==> config.mk <==
export PLATFORM = asap7
export DESIGN_NAME = matrix_vec_loader
export DESIGN_NICKNAME = d
export VERILOG_FILES = /design/src/rtl/matrix_vec_loader.sv
export SDC_FILE = /design/constraint.sdc
export NUM_CORES = 1
export LEC_CHECK = 0
export BUFFER_PORTS_ARGS = -buffer_cell BUFx2_ASAP7_75t_R
export CELL_PAD_IN_SITES_DETAIL_PLACEMENT = 1
export CELL_PAD_IN_SITES_GLOBAL_PLACEMENT = 2
export CORE_AREA = 1 1 8.6 8.8
export CORNER = TC
export DETAILED_ROUTE_END_ITERATION = 8
export DIE_AREA = 0 0 9.6 9.8
export PLACE_DENSITY = 0.6
export RECOVER_POWER = 50
export SKIP_CTS_REPAIR_TIMING = 1
export SYNTH_ARGS = -nofsm -noshare
export SYNTH_HDL_FRONTEND = slang
export SYNTH_SLANG_ARGS = --single-unit
==> constraint.sdc <==
# times in ps, capacitances in fF
create_clock -name clk -period 450 [get_ports clk]
set_input_delay 45 -clock clk [delete_from_list [all_inputs] [get_ports clk]]
set_output_delay 45 -clock clk [all_outputs]
set_load 5 [all_outputs]
==> src/rtl/matrix_vec_loader.sv <==
// Serial-to-parallel frame loader: assembles an N x N matrix and an N-vector
// from a valid/ready element stream and holds them on flat buses until taken.
module matrix_vec_loader #(
  parameter int N = 3,
  parameter int W = 1
) (
  input  logic             clk,
  input  logic             rst_n,
  input  logic             in_valid,
  output logic             in_ready,
  input  logic [W-1:0]     in_data,
  input  logic             in_last,
  output logic             out_valid,
  input  logic             out_ready,
  output logic [N*N*W-1:0] M_flat,
  output logic [N*W-1:0]   v_flat,
  output logic             frame_err
);

  localparam int MN    = N * N;
  localparam int BEATS = MN + N;
  localparam int IDX_W = $clog2(BEATS);
  localparam logic [IDX_W-1:0] LAST_IDX = IDX_W'(BEATS - 1);

  typedef enum logic [0:0] {
    LOAD = 1'b0,
    HOLD = 1'b1
  } state_t;

  state_t           state;
  state_t           state_nxt;
  logic [IDX_W-1:0] idx;
  logic [IDX_W-1:0] idx_nxt;
  logic             err_nxt;
  logic             beat_acc;

  always_ff @(posedge clk or negedge rst_n) begin
    if (!rst_n) begin
      state     <= LOAD;
      idx       <= '0;
      frame_err <= 1'b0;
    end else begin
      state     <= state_nxt;
      idx       <= idx_nxt;
      frame_err <= err_nxt;
    end
  end

  // Any in_last/position disagreement drops the frame and rewinds to beat 0.
  always_comb begin
    state_nxt = state;
    idx_nxt   = idx;
    err_nxt   = 1'b0;
    in_ready  = (state == LOAD);
    out_valid = (state == HOLD);
    beat_acc  = in_valid && (state == LOAD);
    case (state)
      LOAD: begin
        if (beat_acc) begin
          if (idx == LAST_IDX) begin
            idx_nxt = '0;
            if (in_last) begin
              state_nxt = HOLD;
            end else begin
              err_nxt = 1'b1;
            end
          end else if (in_last) begin
            idx_nxt = '0;
            err_nxt = 1'b1;
          end else begin
            idx_nxt = idx + IDX_W'(1);
          end
        end
      end
      HOLD: begin
        if (out_ready) begin
          state_nxt = LOAD;
        end
      end
      default: begin
        state_nxt = LOAD;
      end
    endcase
  end

  // Element storage: beat idx lands in M (row-major) first, then in v.
  always_ff @(posedge clk or negedge rst_n) begin
    if (!rst_n) begin
      M_flat <= '0;
      v_flat <= '0;
    end else if (beat_acc) begin
      for (int e = 0; e < MN; e++) begin
        if (idx == IDX_W'(e)) begin
          M_flat[e*W +: W] <= in_data;
        end
      end
      for (int i = 0; i < N; i++) begin
        if (idx == IDX_W'(MN + i)) begin
          v_flat[i*W +: W] <= in_data;
        end
      end
    end
  end

  a_idx_range: assert property (@(posedge clk) disable iff (!rst_n) idx <= LAST_IDX);
  a_err_no_valid: assert property (@(posedge clk) disable iff (!rst_n) frame_err |-> !out_valid);

endmodule

==> results of run 1 <==
cells by family (layout without fill, tap and decap cells):
| group | Yosys count | after routing | share of synthesized area, % |
|---|---|---|---|
| and+or+nand+nor | 37 | 37 | 26.2 |
| buffers and inverters | 24 | 44 | 9.55 |
| AOI/OAI and AO/OA | 19 | 19 | 14.2 |
| DFF | 18 | 18 | 48.6 |
| other | 1 | 18 | 0.312 |
| xor gates and xnor gates | 1 | 1 | 1.14 |
stage by stage:
| stage | cells | instance area (um2) | hold slack, ps | utilization, % | setup slack, ps |
|---|---|---|---|---|---|
| floorplan | 117 | 14.8 | 23.8 | - | 209 |
| detailed placement | 189 | 17.4 | 59.5 | 30.5 | 218 |
| finish | 193 | 17.8 | 3.50 | 31.1 | 204 |
| global route | 193 | 17.8 | 0.808 | 31.1 | 193 |
| CTS | 193 | 17.8 | 2.75 | 31.2 | 209 |
| global placement | 189 | 17.4 | 59.5 | 30.5 | 219 |
synth_stat cells:
| library cell | n | area [um2] |
|---|---|---|
| INVx2 | 1 | 0.0583 |
| OA21x2 | 8 | 0.816 |
| OAI21x1 | 3 | 0.350 |
| OR2x2 | 1 | 0.0875 |
| NAND2x1 | 7 | 0.612 |
| AOI21x1 | 1 | 0.117 |
| OAI22x1 | 1 | 0.146 |
| AND2x4 | 2 | 0.292 |
| NOR2x2 | 1 | 0.146 |
| AND3x1 | 6 | 0.525 |
| BUFx6f | 2 | 0.292 |
| AO22x1 | 1 | 0.131 |
| BUFx3 | 1 | 0.0875 |
| AO21x1 | 5 | 0.437 |
| BUFx2 | 1 | 0.0729 |
| XNOR2x2 | 1 | 0.160 |
| AND4x2 | 1 | 0.117 |
| OR4x1 | 2 | 0.204 |
| DFFASRHQNx1 | 18 | 6.82 |
| AND4x1 | 1 | 0.102 |
| AND5x1 | 1 | 0.117 |
| OR3x2 | 1 | 0.102 |
| OR3x1 | 3 | 0.262 |
| OR5x1 | 3 | 0.350 |
| TIEHIx1 | 1 | 0.0437 |
| NAND2x2 | 1 | 0.146 |
| NOR2x1 | 7 | 0.612 |
| INVx1 | 19 | 0.831 |
how the worst min path moves through the flow:
stage                     startpoint                     to  cells after the start
after global routing           rst_n  v_flat[1]$_DFFE_PN0P_                      1
after detailed placement       rst_n  v_flat[1]$_DFFE_PN0P_                      1
final                          rst_n  v_flat[1]$_DFFE_PN0P_                      1
after CTS                      rst_n  v_flat[1]$_DFFE_PN0P_                      1
after floorplan                rst_n  M_flat[0]$_DFFE_PN0P_                      0
after global placement         rst_n  v_flat[1]$_DFFE_PN0P_                      1
state kept, by name, summed over array words and instances, names as in the netlist:
register,count
M_flat,9
idx,4
v_flat,3
frame_err,1
out_valid,1
report_power, final:
| group | internal, mW | switching (mW) | total (mW) | leakage [nW] |
|---|---|---|---|---|
| combinational | 0.0280 | 0.0373 | 0.0653 | 7.97 |
| sequential | 0.0577 | 0.0111 | 0.0689 | 3.25 |
| clock | 0.0143 | 0.0150 | 0.0293 | 0.443 |
worst max-delay path, delay by kind of cell (launching register included):
kind / cells / cell delay [ps]
and+or+nand+nor: 4 / 139
DFF: 1 / 89
area by class of cell:
cell class,count,share of cell area (%)
Timing Repair Buffer,20,8.21
Tie cell,18,4.43
Inverter,20,5.01
Clock buffer,4,2.22
Sequential cell,18,38.4
Multi-Input combinational cell,57,32.5
Tap cell,56,9.20
metal layers:
| metal | routed length (um) | global-route usage, % | vias to the layer above |
|---|---|---|---|
| M1 | - | - | 381 |
| M2 | 114 | 8.76 | 532 |
| M3 | 129 | 7.46 | 32 |
| M4 | 15 | 1.12 | 15 |
| M5 | 14 | 2.19 | 0 |
| M6 | 0 | 0 | 0 |
| M7 | 0 | 0 | - |
==> results.md, run 1 <==
* Status: finished, final reports clean
* Worst Reg-to-Reg Cells at 4
* Sequential fraction of the synthesis area at 48.6%
* Worst R2R Start: out_valid$_DFF_PN0_
* Via/cell ratio at 4.97
* Die height at slightly below 10 um
* Reg2reg end: M_flat[1]$_DFFE_PN0P_
* Post-synthesis cell type count at 28
* Routed Antenna Nets at 0
* Mean Syn Cell Area at 0.140 um2
* Launch point of the critical path: out_valid$_DFF_PN0_
* RSZ-0062 raised after global routing: false
* R2r setup slk at 204 ps
* Number of max-cap violations at 0
* FF/Latch Area at 6.82 um2
* H-tree levels at 1
* Diodes inserted at 0
* Critical Path AT at 276 ps
* CP Class: reg -> reg
* Io pins at 21
* Pre-antenna DRT Iters at 2
* CTS root buffer: BUFx2
* P_leak at 11.7 nW
* Power Density at 9200 mW/mm2
* Cell Chain, Critical Path: NAND2x1 > OR3x2 > OR3x1 > AND2x4
* DP HPWL at 210 um
* DR DRC count at 0
* Ys Warns at 1
* Slowest cell on crit path: DFFASRHQNx1
* CTS tree: done
* First-pass GRT wire length at 469 um
* Die area at 94.1 um2
* Max Clock Skew at 3.75 ps
* # fillers at about 340
* # setup viols final at 0
* CP required at 480 ps
* Total CTS buffers at 3
* Area of the multi-input gates at 5.77 um2
* Max stage delay on crit path at ~89 ps
* GRT overflow at 0
* DR vias at 960
* Vias in the first global route at 991
* Pins Over Slew Limit at 0
* GPL Wtd Cong at 0.481
* GRT Total Usage at 3.98%
* Ratio of cells with drive above 1 in the final layout at ~29%
* Initial core utilization at around 25%
* Nets at 144
* Wirelength per Cell at 1.41 um
* CP Capture Point: M_flat[1]$_DFFE_PN0P_
* # rows at 28
* Port-buffer cells at 20
* PnR Total Power at 0.163 mW
* Clock buffer depth at 2
* Worst-Margin Slew at 83.1 ps
* Cells after synthesis at 100
* Cell area after synthesis at ~14 um2
* Setup TNS at 0 ps
* CTS Sinks at 18
* Critical path startpoint category: register
* Flops & latches, synth at 18
* Routed Wire Length at ~270 um
* Most common cell after layout, fill and taps aside: BUFx2
* Min cycle time layout at 246 ps
* Worst Path Max Fanout at 10
* VDD IR max at 1.01 mV
* Commonest non-fill, non-tap cells in the layout: BUFx2 (23), INVx1 (19), DFFASRHQNx1 (18), TIEHIx1 (18)
* Final hold viol count at 0
* HP Class: in -> async
* Relative slew slack at 74.0%
* Die width at 9.60 um
* Period utilisation layout at a little over half
* CP endpoint kind: register
* Max Freq at 4070 MHz
* Clock Latency Late Sink at 46 ps
* DRT iter0 DRCs at 19
* Area delta synth->final at 26.5%
* CTS clock-pin slew for the worst setup and hold paths at 32 ps
* Core footprint at between 50 and 60 um2
* Largest net degree at the start of global routing at 19
Note: power is estimated with default switching activity, not from simulation.
==> inputs of run 2 (changes only) <==
--- a/config.mk
+++ b/config.mk
@@ -12,7 +12,7 @@
 export CORNER = TC
 export DETAILED_ROUTE_END_ITERATION = 8
 export DIE_AREA = 0 0 9.6 9.8
-export PLACE_DENSITY = 0.6
+export PLACE_DENSITY = 0.62
 export RECOVER_POWER = 50
 export SKIP_CTS_REPAIR_TIMING = 1
 export SYNTH_ARGS = -nofsm -noshare
==> constraint.sdc (replaced) <==
# times in ps, capacitances in fF
create_clock -name clk -period 210 [get_ports clk]
set_input_delay 21 -clock clk [delete_from_list [all_inputs] [get_ports clk]]
set_output_delay 21 -clock clk [all_outputs]
set_load 5 [all_outputs]
==> results.md, run 2 (synthesized netlist as in run 1, its figures left out) <==
* Status: finished, violations left
* Violated checks: negative setup slack
* HP Start: in_data
* Nets at 162 (+13%)
* HP Class: in -> reg
* GPL Wtd Cong at 0.483 (+0.56%)
* Worst Path Max Fanout at 6 (-4)
* Final WS setup at -0.695 ps (-205 ps)
* CTS root buffer: BUFx2
* CP top delay family: flip-flops
* CP bufs+invs at 1 (+1)
* Routed Wire Length at 274 um (+0.37%)
* Logic pwr share at 43.6% (+3.6 points)
* CP required at 240 ps (-240 ps)
* Clock buffer depth at 2 (unchanged)
* Io pins at 21 (unchanged)
* Launch point of the critical path: idx[0]$_DFFE_PN0P_
* Number of max-cap violations at 0 (unchanged)
* Worst hold margin at 9.44 ps (+5.94 ps)
* Diodes inserted at 0 (unchanged)
* Routed Antenna Nets at 0 (unchanged)
* Flop pwr share at 39.3% (-2.8 points)
* Critical path startpoint category: register
* CTS tree: done
* First-pass GRT wire length at 450 um (-4.1%)
* Cell Chain, Critical Path: BUFx6f > OR5x1 > NAND2x1 > OA21x2
* NetSw at 0.139 mW (+120%)
* Core footprint at 57.2 um2 (unchanged)
* Via/cell ratio at 4.81 (-3.3%)
* Worst R2R Start: idx[0]$_DFFE_PN0P_
* Period utilisation layout at 100% (+46 points)
* Die area at 94.1 um2 (unchanged)
* Largest net degree at the start of global routing at 19 (unchanged)
* Relative slew slack at 74.8% (+0.80 points)
* Pins Over Slew Limit at 0 (unchanged)
* Post-layout instance area at 19.8 um2 (+11%)
* Largest registers: M_flat (9), idx (4), v_flat (3)
* Final Util at 34.6% (+3.5 points)
* Die width at 9.60 um (unchanged)
* Commonest non-fill, non-tap cells in the layout: BUFx2 (26), DFFASRHQNx1 (18), TIEHIx1 (18), INVx1 (18), BUFx3 (11)
* Placed instance area at 18.2 um2 (+4.7%)
* Sw Share at 38.1% (-0.69 points)
* Power Density at 18,400 mW/mm2 (+100%)
* P_leak at 15.2 nW (+31%)
* Total CTS buffers at 3 (unchanged)
* DRT iter0 DRCs at 25 (+6)
* Pre-antenna DRT Iters at 2 (unchanged)
* Vias in the first global route at 1,011 (+2.0%)
* Post-Layout Cell Count at 211 (+9.3%)
* Area delta synth->final at 40.8%
* Cell-internal power at 0.226 mW (+130%)
* GRT Total Usage at 3.87% (-0.11 points)
* Min cycle time layout at 211 ps (-34.9 ps)
* Worst-Margin Slew at 80.5 ps (-2.56 ps)
* # fillers at 342 (-0.58%)
* Most common cell after layout, fill and taps aside: BUFx2
* Ratio of cells with drive above 1 in the final layout at 40.0% (+11 points)
* Placed Instances at 197 (+4.2%)
* Die height at 9.80 um (unchanged)
* Clock share of power at 17.1% (-0.8 points)
* DR DRC count at 0 (unchanged)
* Setup TNS at -0.695 ps (-0.695 ps)
* Wirelength per Cell at 1.30 um (-8.2%)
* H-tree levels at 1 (unchanged)
* DR vias at 1,015 (+5.7%)
* FF/Latch Area at 6.82 um2 (unchanged)
* CP Class: reg -> reg
* RSZ-0062 raised after global routing: true
* Slowest cell on crit path: DFFASRHQNx1
* Port-buffer cells at 20 (unchanged)
* # rows at 28 (unchanged)
* Max Clock Skew at 3.79 ps (+0.0332 ps)
* Critical Path AT at 241 ps (-35 ps)
* CTS Sinks at 18 (unchanged)
* Max FFs per register at 9 (unchanged)
* CP endpoint kind: register
* Clock Latency Late Sink at 46 ps (about the same)
* Final hold viol count at 0 (unchanged)
* Area of the multi-input gates at 6.01 um2 (+4.0%)
* Initial core utilization at 24.6% (unchanged)
* Max stage delay on crit path at 74 ps (-15 ps)
* Most flops, register: M_flat
* GRT overflow at 0 (unchanged)
* CTS clock-pin slew for the worst setup and hold paths at 32 ps (about the same)
* # setup viols final at 1 (+1)
* VDD IR max at 2.93 mV (+190%)
* Max Freq at 4750 MHz (+17%)
* DP HPWL at 213 um (+1.6%)
-- run 2: area by class of cell --
class	instances	area share (%)
flip-flops and latches	18	34.5
clock buffers	4	1.99
repair buffers	38	16.3
inverters	20	4.57
well taps	56	8.26
tie cells	18	3.98
multi-input cells	57	30.4
-- run 2: final timing paths --
path	cells after the start	to	slack, ps
worst min register to register	2	M_flat[5]$_DFFE_PN0P_	69
max in group asynchronous	3	M_flat[7]$_DFFE_PN0P_	177
worst min-delay path	2	M_flat[8]$_DFFE_PN0P_	9
worst max-delay path	4	M_flat[7]$_DFFE_PN0P_	-0.7
worst max register to register	4	M_flat[7]$_DFFE_PN0P_	-0.7
min in group asynchronous	3	v_flat[0]$_DFFE_PN0P_	10
-- run 2: routing by layer --
layer,track usage [%],wire length (um)
M3,7.33,138
M7,0,0
M5,2.63,16
M2,8.06,105
M4,1.03,14
M6,0,0
-- run 2: metrics by stage --
stage	setup slack, ps	total power, mW
after floorplan	-30.7	0.260
after global placement	-2.26	0.298
after detailed placement	-4.26	0.300
after CTS	-5.77	0.361
after global routing	-6.13	0.380
final	-0.695	0.365
-- run 2: worst register-to-register path: stages, from the launching register on --
cell and delay (ps):
DFFASRHQNx1 74, BUFx6f 28, OR5x1 55, NAND2x1 16, OA21x2 23
-- run 2: power by group through the flow --
stage / Combinational (mW) / Clock, mW / Sequential (mW)
finish: 0.159 / 0.0624 / 0.143
global route: 0.166 / 0.0685 / 0.145
CTS: 0.151 / 0.0642 / 0.145
detailed placement: 0.151 / 0 / 0.148
global placement: 0.150 / 0 / 0.148
floorplan: 0.117 / 0 / 0.143
